===== src/rtl/seq_pkg.sv =====
// Shared constants and helpers for the serial sequence detector and the
// other counters of the lab design.
package seq_pkg;

    // Pattern width used by the default detector build.
    localparam int SEQ_PAT_LEN = 8;

    // Width needed to hold a pattern length of 0..SEQ_PAT_LEN.
    localparam int LEN_W = $clog2(SEQ_PAT_LEN + 1);

    // Pattern and length loaded at reset (right-aligned, first bit in MSB of window).
    localparam logic [SEQ_PAT_LEN-1:0] SEQ_DEF_PAT = 8'b0000_1011;
    localparam int                     SEQ_DEF_LEN = 4;

    // Saturating increment: returns value+1, but never exceeds max_val.
    function automatic logic [31:0] sat_inc(input logic [31:0] value,
                                            input logic [31:0] max_val);
        logic [31:0] result;
        if (value >= max_val) begin
            result = max_val;
        end else begin
            result = value + 32'd1;
        end
        return result;
    endfunction

endpackage


===== src/rtl/sat_counter.sv =====
// Saturating event counter with a synchronous clear. A clear that coincides
// with an increment leaves the count at 1 so that the event is not lost.
module sat_counter
    import seq_pkg::*;
#(
    parameter int CNT_W = 8
) (
    input  logic             clk,
    input  logic             rst,
    input  logic             inc,
    input  logic             clr,
    output logic [CNT_W-1:0] count
);

    localparam logic [CNT_W-1:0] CNT_MAX = {CNT_W{1'b1}};

    logic [CNT_W-1:0] count_nx;

    // Next count: clear wins, but keeps the coincident increment.
    always_comb begin
        count_nx = count;
        if (clr) begin
            count_nx = inc ? CNT_W'(1) : '0;
        end else if (inc) begin
            count_nx = CNT_W'(sat_inc(32'(count), 32'(CNT_MAX)));
        end
    end

    // Count register.
    always_ff @(posedge clk or posedge rst) begin
        if (rst) begin
            count <= '0;
        end else begin
            count <= count_nx;
        end
    end

endmodule


===== src/rtl/seq_detect_param.sv =====
// Parametrised serial bit-sequence detector.
//
// Bits are accepted when in_valid is high and no configuration load is in
// progress. The newest bit enters hist[0]; a match is declared when at least
// len_q bits have been accepted since the last clear and the newest len_q bits
// equal pat_q[len_q-1:0] (pat_q[len_q-1] being the oldest bit of the window).
// In non-overlapping mode the fill level is reset on a match so no bit of the
// matched window can take part in the next match. match and cfg_err are
// registered pulses, visible for the cycle after the deciding edge.
module seq_detect_param
    import seq_pkg::*;
#(
    parameter int                   PAT_LEN = SEQ_PAT_LEN,
    parameter int                   CNT_W   = 8,
    parameter logic [PAT_LEN-1:0]   DEF_PAT = PAT_LEN'(SEQ_DEF_PAT),
    parameter int                   DEF_LEN = SEQ_DEF_LEN
) (
    input  logic                         clk,
    input  logic                         rst,
    input  logic                         in,
    input  logic                         in_valid,
    input  logic                         overlap,
    input  logic                         cfg_load,
    input  logic [PAT_LEN-1:0]           cfg_pat,
    input  logic [$clog2(PAT_LEN+1)-1:0] cfg_len,
    input  logic                         cnt_clr,
    output logic                         match,
    output logic [CNT_W-1:0]             match_count,
    output logic                         cfg_err
);

    localparam int LW = $clog2(PAT_LEN + 1);
    localparam logic [LW-1:0] FILL_MAX = LW'(PAT_LEN);

    // Detector state.
    logic [PAT_LEN-1:0] hist;
    logic [LW-1:0]      fill;
    logic [PAT_LEN-1:0] pat_q;
    logic [LW-1:0]      len_q;

    // Combinational view of the candidate next state.
    logic               accept;
    logic               load_ok;
    logic [PAT_LEN-1:0] hist_nx;
    logic [LW-1:0]      fill_inc;
    logic [PAT_LEN-1:0] len_mask;
    logic [PAT_LEN-1:0] window_diff;
    logic               hit;

    // Decode the accepted bit, the load validity and the match condition.
    always_comb begin
        accept   = in_valid && !cfg_load;
        load_ok  = cfg_load && (cfg_len != '0) && (cfg_len <= FILL_MAX);
        hist_nx  = {hist[PAT_LEN-2:0], in};
        fill_inc = (fill >= FILL_MAX) ? FILL_MAX : fill + LW'(1);
        len_mask = '0;
        for (int i = 0; i < PAT_LEN; i++) begin
            len_mask[i] = (LW'(i) < len_q);
        end
        // Bits above the active length are masked out of the comparison.
        window_diff = (hist_nx ^ pat_q) & len_mask;
        hit = accept && (fill_inc >= len_q) && (window_diff == '0);
    end

    // History, fill level and active configuration.
    always_ff @(posedge clk or posedge rst) begin
        if (rst) begin
            hist  <= '0;
            fill  <= '0;
            pat_q <= DEF_PAT;
            len_q <= LW'(DEF_LEN);
        end else if (cfg_load) begin
            // A rejected load leaves both configuration and history untouched.
            if (load_ok) begin
                pat_q <= cfg_pat;
                len_q <= cfg_len;
                hist  <= '0;
                fill  <= '0;
            end
        end else if (in_valid) begin
            hist <= hist_nx;
            if (hit && !overlap) begin
                fill <= '0;
            end else begin
                fill <= fill_inc;
            end
        end
    end

    // Registered match and configuration-error pulses.
    always_ff @(posedge clk or posedge rst) begin
        if (rst) begin
            match   <= 1'b0;
            cfg_err <= 1'b0;
        end else begin
            match   <= hit;
            cfg_err <= cfg_load && !load_ok;
        end
    end

    sat_counter #(
        .CNT_W (CNT_W)
    ) u_match_counter (
        .clk   (clk),
        .rst   (rst),
        .inc   (hit),
        .clr   (cnt_clr),
        .count (match_count)
    );

endmodule


===== config.mk =====
export PLATFORM = asap7
export DESIGN_NAME = seq_detect_param
export DESIGN_NICKNAME = d
export VERILOG_FILES = /design/src/rtl/seq_pkg.sv /design/src/rtl/sat_counter.sv /design/src/rtl/seq_detect_param.sv
export SDC_FILE = /design/constraint.sdc
export NUM_CORES = 1
export LEC_CHECK = 0
export ABC_CLOCK_PERIOD_IN_PS = 590
export BUFFER_PORTS_ARGS = -buffer_cell BUFx3_ASAP7_75t_R
export CORE_UTILIZATION = 50
export CORNER = WC
export DETAILED_ROUTE_END_ITERATION = 6
export PLACE_DENSITY = 0.72
export SLEW_MARGIN = 20
export SYNTH_ARGS = -nofsm -noshare
export SYNTH_HDL_FRONTEND = slang
export SYNTH_SLANG_ARGS = --single-unit

===== constraint.sdc =====
# times in ps, capacitances in fF
create_clock -name clk -period 590 [get_ports clk]
set_clock_uncertainty 15 [all_clocks]
set_input_delay 88.5 -clock clk [delete_from_list [all_inputs] [get_ports clk]]
set_output_delay 88.5 -clock clk [all_outputs]
set_load 2 [all_outputs]

==> results of run 1 <==
## kinds of logic (layout without fill, tap and decap cells)
group	Yosys count	count (layout)	share of synthesized area, %
buf+inv	37	62	8.35
compound gates	55	55	23.3
other cells	1	33	0.151
flops	33	33	43.1
xor+xnor	10	10	5.53
simple gates	59	59	19.5
## power breakdown
| part | total [mW] | switching (mW) | internal (mW) |
|---|---|---|---|
| Clock | 0.0361 | 0.0184 | 0.0177 |
| Combinational | 0.0363 | 0.0154 | 0.0206 |
| Sequential | 0.0509 | 0.00737 | 0.0435 |
| Total | 0.123 | 0.0412 | 0.0818 |
## layer usage
metal	wire length [um]	global-route usage, %	part of all wire, %	vias to the layer above
M1	-	-	-	742
M2	173	14.9	36	1076
M3	237	13.5	49	126
M4	54	2.83	11	23
M5	20	2.62	4.1	0
M6	0	0	0	0
M7	0	0	0	-
## worst reg2reg max path: cells and delay by family (launching register included)
family           cells  stage delay [ps]
AO/OA/AOI/OAI        4              227
flip-flops           1              148
AND/OR/NAND/NOR      2              135
## per-stage QoR
stage | cell area [um^2] | std cells
floorplan | 30.4 | 227
global placement | 33.2 | 297
detailed placement | 33.2 | 297
CTS | 34.1 | 306
global route | 34.1 | 306
finish | 34.1 | 306
## how the worst max path moves through the flow
stage,startpoint,end,slack (ps)
2_1_floorplan,fill[3]$_DFFE_PP0P_,u_match_counter.count[3]$_DFFE_PP0P_,69
3_3_place_gp,fill[0]$_DFFE_PP0P_,fill[2]$_DFFE_PP0P_,74
3_5_place_dp,fill[0]$_DFFE_PP0P_,fill[2]$_DFFE_PP0P_,68
4_1_cts,fill[0]$_DFFE_PP0P_,fill[2]$_DFFE_PP0P_,67
5_1_grt,fill[0]$_DFFE_PP0P_,fill[2]$_DFFE_PP0P_,57
6_report,fill[0]$_DFFE_PP0P_,fill[2]$_DFFE_PP0P_,66
## sequential cells by signal, summed over array words and instances (netlist names)
register / flops
cfg_err: 1
fill: 4
hist: 7
len_q: 4
match: 1
pat_q: 8
u_match_counter.count: 8
## cell usage in the layout, fill, tap and decap left out, drive strengths merged
master	instances
AO32	3
OR3	14
AND3	5
OAI22	1
OA21	18
AND2	5
XOR2	8
TIEHI	33
OAI21	12
AOI21	2
AOI211	1
AO21	4
NAND2	15
AND5	1
NAND3	3
AND4	2
OR2	3
BUF	39
OR4	5
DFFASRHQN	33
XNOR2	2
OA31	4
OA211	8
NOR2	5
INV	23
AO211	2
NOR3	1
## area by class of cell
class | instances | area (um^2) | area share, %
inverters | 22 | 0.977 | 2.86
tie cells | 33 | 1.44 | 4.23
flip-flops and latches | 33 | 12.5 | 36.7
well taps | 54 | 1.57 | 4.61
clock buffers | 7 | 0.744 | 2.18
multi-input cells | 124 | 14.0 | 41.1
clock inverters | 1 | 0.102 | 0.299
repair buffers | 32 | 2.76 | 8.07
## what timing repair did
action,in CTS,in global routing
setup buffers,0,0
hold endpoints to repair,1,0
hold buffers,1,0
endpoints found under the setup margin,0,0
==> results.cfg, run 1 <==
[cts]
cts_resized = 0
cts_tree = done
clockBufferDepth = 2
clock-sinks = 33
insertion_delay_ps = 79
cts_made_buffers = 5
clockRootBuffer = BUFx2
clk_pin_slew_ps = 55
htree_levels = 2

[timing]
worst-slew-pin-transition_ps = 171
fin_tns_setup_ps = 0
relSlewSlack_pct = 46.7
finalSetupViolCount = 0
layout_min_cycle_time_ps = 524
whs_ps = 12.1
final_max_slew_viol_count = 0
setup_ws_ps = 65.8
hold_viol = 0
fin_crit_sh_pct = 88.9
rsz0062_at_grt = false
fmax_ghz = 1.91

[power_and_ir_drop]
vdd_drop_max_uv = 1100
p_leak_nw = 331
power_mw = 0.123
power_density_nw_per_um2 = 3610

[global_route]
grt_pass1_wl_um = 796
grt_max_degree = 21
grt_pass1_vias = 1804
grt_util_all_layers_pct = 6.90
overflow = 0

[die]
ios = 29
start_util_pct = 52.6
fp.dieH_um = 9.62
coreArea_um2 = 55.1
die_width_um = 9.62
rows = 27
die_area_um2 = 92.4

[critical_path]
worstPathArrival_ps = 587
crit_path_max_incr_delay_ps = 148
cp.required_ps = 653
cp_common_cell = OA211x2
cp_slowest_cell = DFFASRHQNx1
crit_path_max_fanout = 12
cp_top_family = compound AO/OA/AOI/OAI gates
path_cells = OA211x2 > OA21x2 > OR4x1 > AO211x2 > OR2x4 > OA211x2
cp.depth = 6
rrSetupSlack_ps = 66
reg2reg_depth = 6
cp-start-kind = register
regToRegStartpoint = fill[0]$_DFFE_PP0P_
rr_endpoint = fill[2]$_DFFE_PP0P_
end_kind = register
path_buf_inv = 0
crit_type = reg -> reg

[status]
status = completed

[placed_design]
preCtsSetupSlack_ps = 67.5
portBuffers = 28
place_hpwl_um = 369
gp_congestion = 0.530

[finish]
syn_to_final_growth_pct = 17.7
nNetsFinal = 270
n_antenna_cell = 0
drive_gt1_share_pct = 37.3
postLayoutCoreUtil_pct = 61.9
nFillCells = 300

[synthesis]
synth_top_cell_by_area = DFFASRHQNx1
synth_ff_type = DFFASRHQNx1
seq_area_frac_synth_pct = 43.1
synth.most_common_cell = DFFASRHQNx1
synthCells = 195
syn_area_um2 = 29.0
synth_commonest_cells = DFFASRHQNx1, INVx1, OA21x2
syn_area_per_cell_um2 = 0.149
synth-seq-cells = 33
yosys.cell_types.count = 30
ys_warn_count = 1
synth.top_cells.by_area = DFFASRHQNx1, OA21x2, OAI21x1
synth_top_cell_area_share_pct = 43.1
async_flop_share_pct = 100

[detailed_routing]
firstDrtPassIters = 4
ant_nets = 0
wl_per_cell_um = 1.58
viasPerCell = 6.43
wl_um = 485
route.detailed.drc = 0
vias = 1967
first_iter_violations = 57

[run]
drv_cap = 0

[hold_path]
hp-class = in -> async
(Power assumes the default switching activity.)
==> run 2, diff against run 1 <==
Settings changed: CORE_UTILIZATION 50 to 58, PLACE_DENSITY 0.72 to 0.81, SLEW_MARGIN 20 to 40.
==> run 2 against run 1 <==
Against the previous run: maximum frequency down 0.97%; critical path type unchanged; non-clock buffer count down 2; highest routed layer unchanged; combinational power about the same; wire length fell by 1.6%; critical endpoint unchanged; total power shrank 4.9%; cell count shrank 2.0%.
==> results.cfg, run 2 (synthesis gave the netlist of run 1 again) <==
[status]
status = completed

[detailed_routing]
first_iter_violations = 61
viasPerCell = 6.34
wl_um = 477
wl_m2_um = 172
route.detailed.drc = 0
vias = 1902
wl_per_cell_um = 1.59
wl_m4_um = 50
ant_nets = 0
wl_m3_um = 241
firstDrtPassIters = 4

[timing]
fin_tns_setup_ps = 0
fmax_ghz = 1.89
final_max_slew_viol_count = 0
fin_crit_sh_pct = 89.7
worst-slew-pin-transition_ps = 165
hold_viol = 0
whs_ps = 19.1
rsz0062_at_grt = false
relSlewSlack_pct = 48.3
layout_min_cycle_time_ps = 529
finalSetupViolCount = 0

[critical_path]
crit_path_max_fanout = 12
cp_slowest_cell = DFFASRHQNx1
cp_common_cell = OA211x2
crit_type = reg -> reg
path_cells = OA211x2 > OA21x2 > OR4x1 > AO211x2 > OR2x4 > OA211x2
worstPathArrival_ps = 585
cp-start-kind = register
crit_path_max_incr_delay_ps = 134
cp.required_ps = 646
end_kind = register

[die]
ios = 29
fp.dieH_um = 9.07
die_width_um = 9.07
coreArea_um2 = 47.4
die_area_um2 = 82.3
start_util_pct = 61.2
rows = 25

[finish]
regArea_um2 = 12.5
n_antenna_cell = 0
drive_gt1_share_pct = 36.8
multiInputGateArea_um2 = 14.0
final_cell_mix = DFFASRHQNx1, TIEHIx1, BUFx3
syn_to_final_growth_pct = 16.3
nNetsFinal = 268
reg_top3 = pat_q: 8 flops, u_match_counter.count: 8 flops, hist: 7 flops
nFillCells = 288

[global_route]
grt_pass1_vias = 1844
overflow = 0
grt_max_degree = 34
grt_util_all_layers_pct = 8.06
grt_pass1_wl_um = 830

[cts]
cts_made_buffers = 5
insertion_delay_ps = 78
htree_levels = 2
clk_pin_slew_ps = 48
clock-sinks = 33
clockRootBuffer = BUFx2
cts_setup_buffers = 0
cts_tree = done
clockBufferDepth = 2

[hold_path]
hp-class = in -> reg

[run]
drv_cap = 0

[power_and_ir_drop]
vdd_drop_max_uv = 869
power_density_nw_per_um2 = 3480
power_mw = 0.117
p_leak_nw = 325

[placed_design]
portBuffers = 28
place_hpwl_um = 363
gp_congestion = 0.515
run 2: power by group:
| group | total (mW) | leakage (nW) | internal [mW] | switching (mW) |
|---|---|---|---|---|
| clock network | 0.0301 | 10.0 | 0.0130 | 0.0171 |
| logic | 0.0360 | 243 | 0.0205 | 0.0153 |
| registers | 0.0511 | 72.2 | 0.0435 | 0.00750 |
run 2: stage by stage:
step / area (um^2) / instances / utilization [%] / worst slack (ps)
floorplan: 30.4 / 227 / - / 68.9
global placement: 33.0 / 291 / 69.5 / 74.1
detailed placement: 33.0 / 291 / 69.6 / 70.6
CTS: 33.7 / 299 / 71.0 / 61.7
global route: 33.7 / 300 / 71.2 / 48.1
finish: 33.7 / 300 / 71.2 / 60.7
run 2: area by class of cell:
class                   instances  share of cell area (%)
multi-input cells             124                    41.6
flip-flops and latches         33                    37.1
repair buffers                 30                    7.74
well taps                      50                    4.32
tie cells                      33                    4.28
inverters                      22                    2.94
clock buffers                   7                    1.82
clock inverters                 1                   0.216
run 2: layer usage:
metal | global-route usage, % | part of all wire (%) | vias to the layer above
M4 | 2.84 | 10 | 14
M1 | - | - | 738
M7 | 0 | 0 | -
M2 | 17.7 | 36 | 1041
M3 | 16.1 | 51 | 109
M6 | 0 | 0 | 0
M5 | 2.71 | 2.5 | 0
run 2: worst max-delay path: cells and delay by family, from the launching register on:
family	cells	cell delay (ps)
simple gates	2	133
compound gates	4	239
flops	1	134
run 2: worst paths after layout:
check	slack (ps)	start	cells after the start	endpoint
min	19	cfg_pat[5]	2	pat_q[5]$_DFFE_PP0P_
max reg2reg	61	fill[3]$_DFFE_PP0P_	6	fill[2]$_DFFE_PP0P_
min in group asynchronous	20	rst	2	pat_q[4]$_DFFE_PP0P_
min reg2reg	68	hist[2]$_DFFE_PP0P_	1	hist[3]$_DFFE_PP0P_
max	61	fill[3]$_DFFE_PP0P_	6	fill[2]$_DFFE_PP0P_
max in group asynchronous	450	rst	2	pat_q[3]$_DFFE_PP1P_
run 2: timing repair:
| action | 4_1_cts | 5_1_grt |
|---|---|---|
| resized for setup | 0 | 0 |
| hold buffers | 0 | 1 |
| endpoints found under the hold margin | 0 | 1 |
==> run 3, diff against run 2 <==
Settings changed: CTS_BUF_LIST set to BUFx16f_ASAP7_75t_R.
==> run 3 against run 2 <==
Against the previous run: register-to-register slack improved by 4 ps; first-iteration DRC count fell by 62%; sequential power grew 1%; clock-buffer cell count is 2 lower; wire length up 2.3%; clock power increased by 130%; sequential cell count did not move; largest power group is now the clock network.
==> results.cfg, run 3 (synthesis gave the netlist of run 1 again) <==
[critical_path]
cp-start-kind = register
end_kind = register
crit_path_max_fanout = 12
crit_type = reg -> reg
worstPathArrival_ps = 554
cp-startpoint = fill[3]$_DFFE_PP0P_
cp.required_ps = 618
regToRegStartpoint = fill[3]$_DFFE_PP0P_
reg2reg_depth = 6

[placed_design]
portBuffers = 28
gp_congestion = 0.515
place_hpwl_um = 363
placedCellCount = 291

[cts]
clockBufferDepth = 2
insertion_delay_ps = 55
cts_tree = done
cts_resized = 0
ctsHoldBuffers = 0
clockRootBuffer = BUFx16f
cts_setup_buffers = 0
cts_made_buffers = 5
clock-sinks = 33
htree_levels = 2
clk_pin_slew_ps = 14

[finish]
stdcell_count = 299
nNetsFinal = 267
postLayoutCoreUtil_pct = 73.3
final_cell_mix = DFFASRHQNx1, TIEHIx1, BUFx3
syn_to_final_growth_pct = 19.8
n_antenna_cell = 0
reg_top3 = pat_q: 8 flops, u_match_counter.count: 8 flops, hist: 7 flops
drive_gt1_share_pct = 36.1

[die]
die_width_um = 9.07
ios = 29
fp.dieH_um = 9.07
rows = 25
start_util_pct = 61.2
coreArea_um2 = 47.4
die_area_um2 = 82.3

[global_route]
grt_max_degree = 34
grt_util_all_layers_pct = 8.17
grt_pass1_vias = 1868
overflow = 0
grt_pass1_wl_um = 840

[timing]
fmax_ghz = 1.90
hold_viol = 0
final_max_slew_viol_count = 0
relSlewSlack_pct = 47.0
fin_tns_setup_ps = 0
whs_ps = 34.7
finalSetupViolCount = 0
rsz0062_at_grt = false
fin_crit_sh_pct = 89.0
worst-slew-pin-transition_ps = 170
layout_min_cycle_time_ps = 525

[power_and_ir_drop]
p_leak_nw = 352
power_density_nw_per_um2 = 4500
vdd_drop_max_uv = 1730

[detailed_routing]
route.detailed.drc = 0
firstDrtPassIters = 2
ant_nets = 0
viasPerCell = 6.42
first_iter_violations = 23
wl_per_cell_um = 1.63
vias = 1920
wl_um = 488

[run]
drv_cap = 0

[hold_path]
whs_path_depth = 2
hp-class = in -> reg
min_from = cnt_clr

[status]
status = completed
run 3: cell count changes in the layout (fill, tap and decap cells not counted):
cell,change
BUFx8,-1
BUFx2,-7
BUFx16f,+5
INVx2,+1
INVx1,+1
run 3: cell type report:
type / count / area, um^2
Tie cell: 33 / 1.44
Clock inverter: 3 / 0.175
Clock buffer: 5 / 1.60
Sequential cell: 33 / 12.5
Inverter: 22 / 0.991
Multi-Input combinational cell: 124 / 14.0
Tap cell: 50 / 1.46
Timing Repair Buffer: 29 / 2.54
Fill cell: 275 / 12.6
run 3: power by group:
group | internal, mW | switching (mW) | total [mW]
Combinational | 0.0205 | 0.0155 | 0.0363
Sequential | 0.0441 | 0.00754 | 0.0518
Clock | 0.0466 | 0.0216 | 0.0683
Total | 0.111 | 0.0447 | 0.156
run 3: final timing paths:
| path | to | slack [ps] |
|---|---|---|
| setup / recovery | fill[2]$_DFFE_PP0P_ | 65 |
| hold / removal | u_match_counter.count[6]$_DFFE_PP0P_ | 35 |
| setup reg to reg | fill[2]$_DFFE_PP0P_ | 65 |
| hold reg to reg | hist[3]$_DFFE_PP0P_ | 75 |
| max in group asynchronous | len_q[2]$_DFFE_PP1P_ | 420 |
| min in group asynchronous | pat_q[4]$_DFFE_PP0P_ | 56 |
run 3: layer usage:
layer  share of wire [%]  track usage [%]  vias to the layer above  routed length, um
M7                     0                0                        -                  0
M6                     0                0                        0                  0
M5                   2.5             2.54                        0                 12
M4                   9.2             2.84                       12                 45
M3                    51             16.8                      104                251
M2                    37             17.6                     1068                180
M1                     -                -                      736                  -
run 3: critical path: stages, from the launching register on:
cell	delay (ps)
DFFASRHQNx1	123
OA211x2	82
OA21x2	39
OR4x1	70
AO211x2	66
OR2x4	64
OA211x2	55
run 3: stage by stage:
stage	area, um^2	setup slack, ps	power (mW)
2_1_floorplan	30.4	68.9	0.0852
3_3_place_gp	33.0	74.1	0.0877
3_5_place_dp	33.0	70.6	0.0881
4_1_cts	34.7	65.6	0.157
5_1_grt	34.7	53.5	0.161
6_report	34.7	64.6	0.156
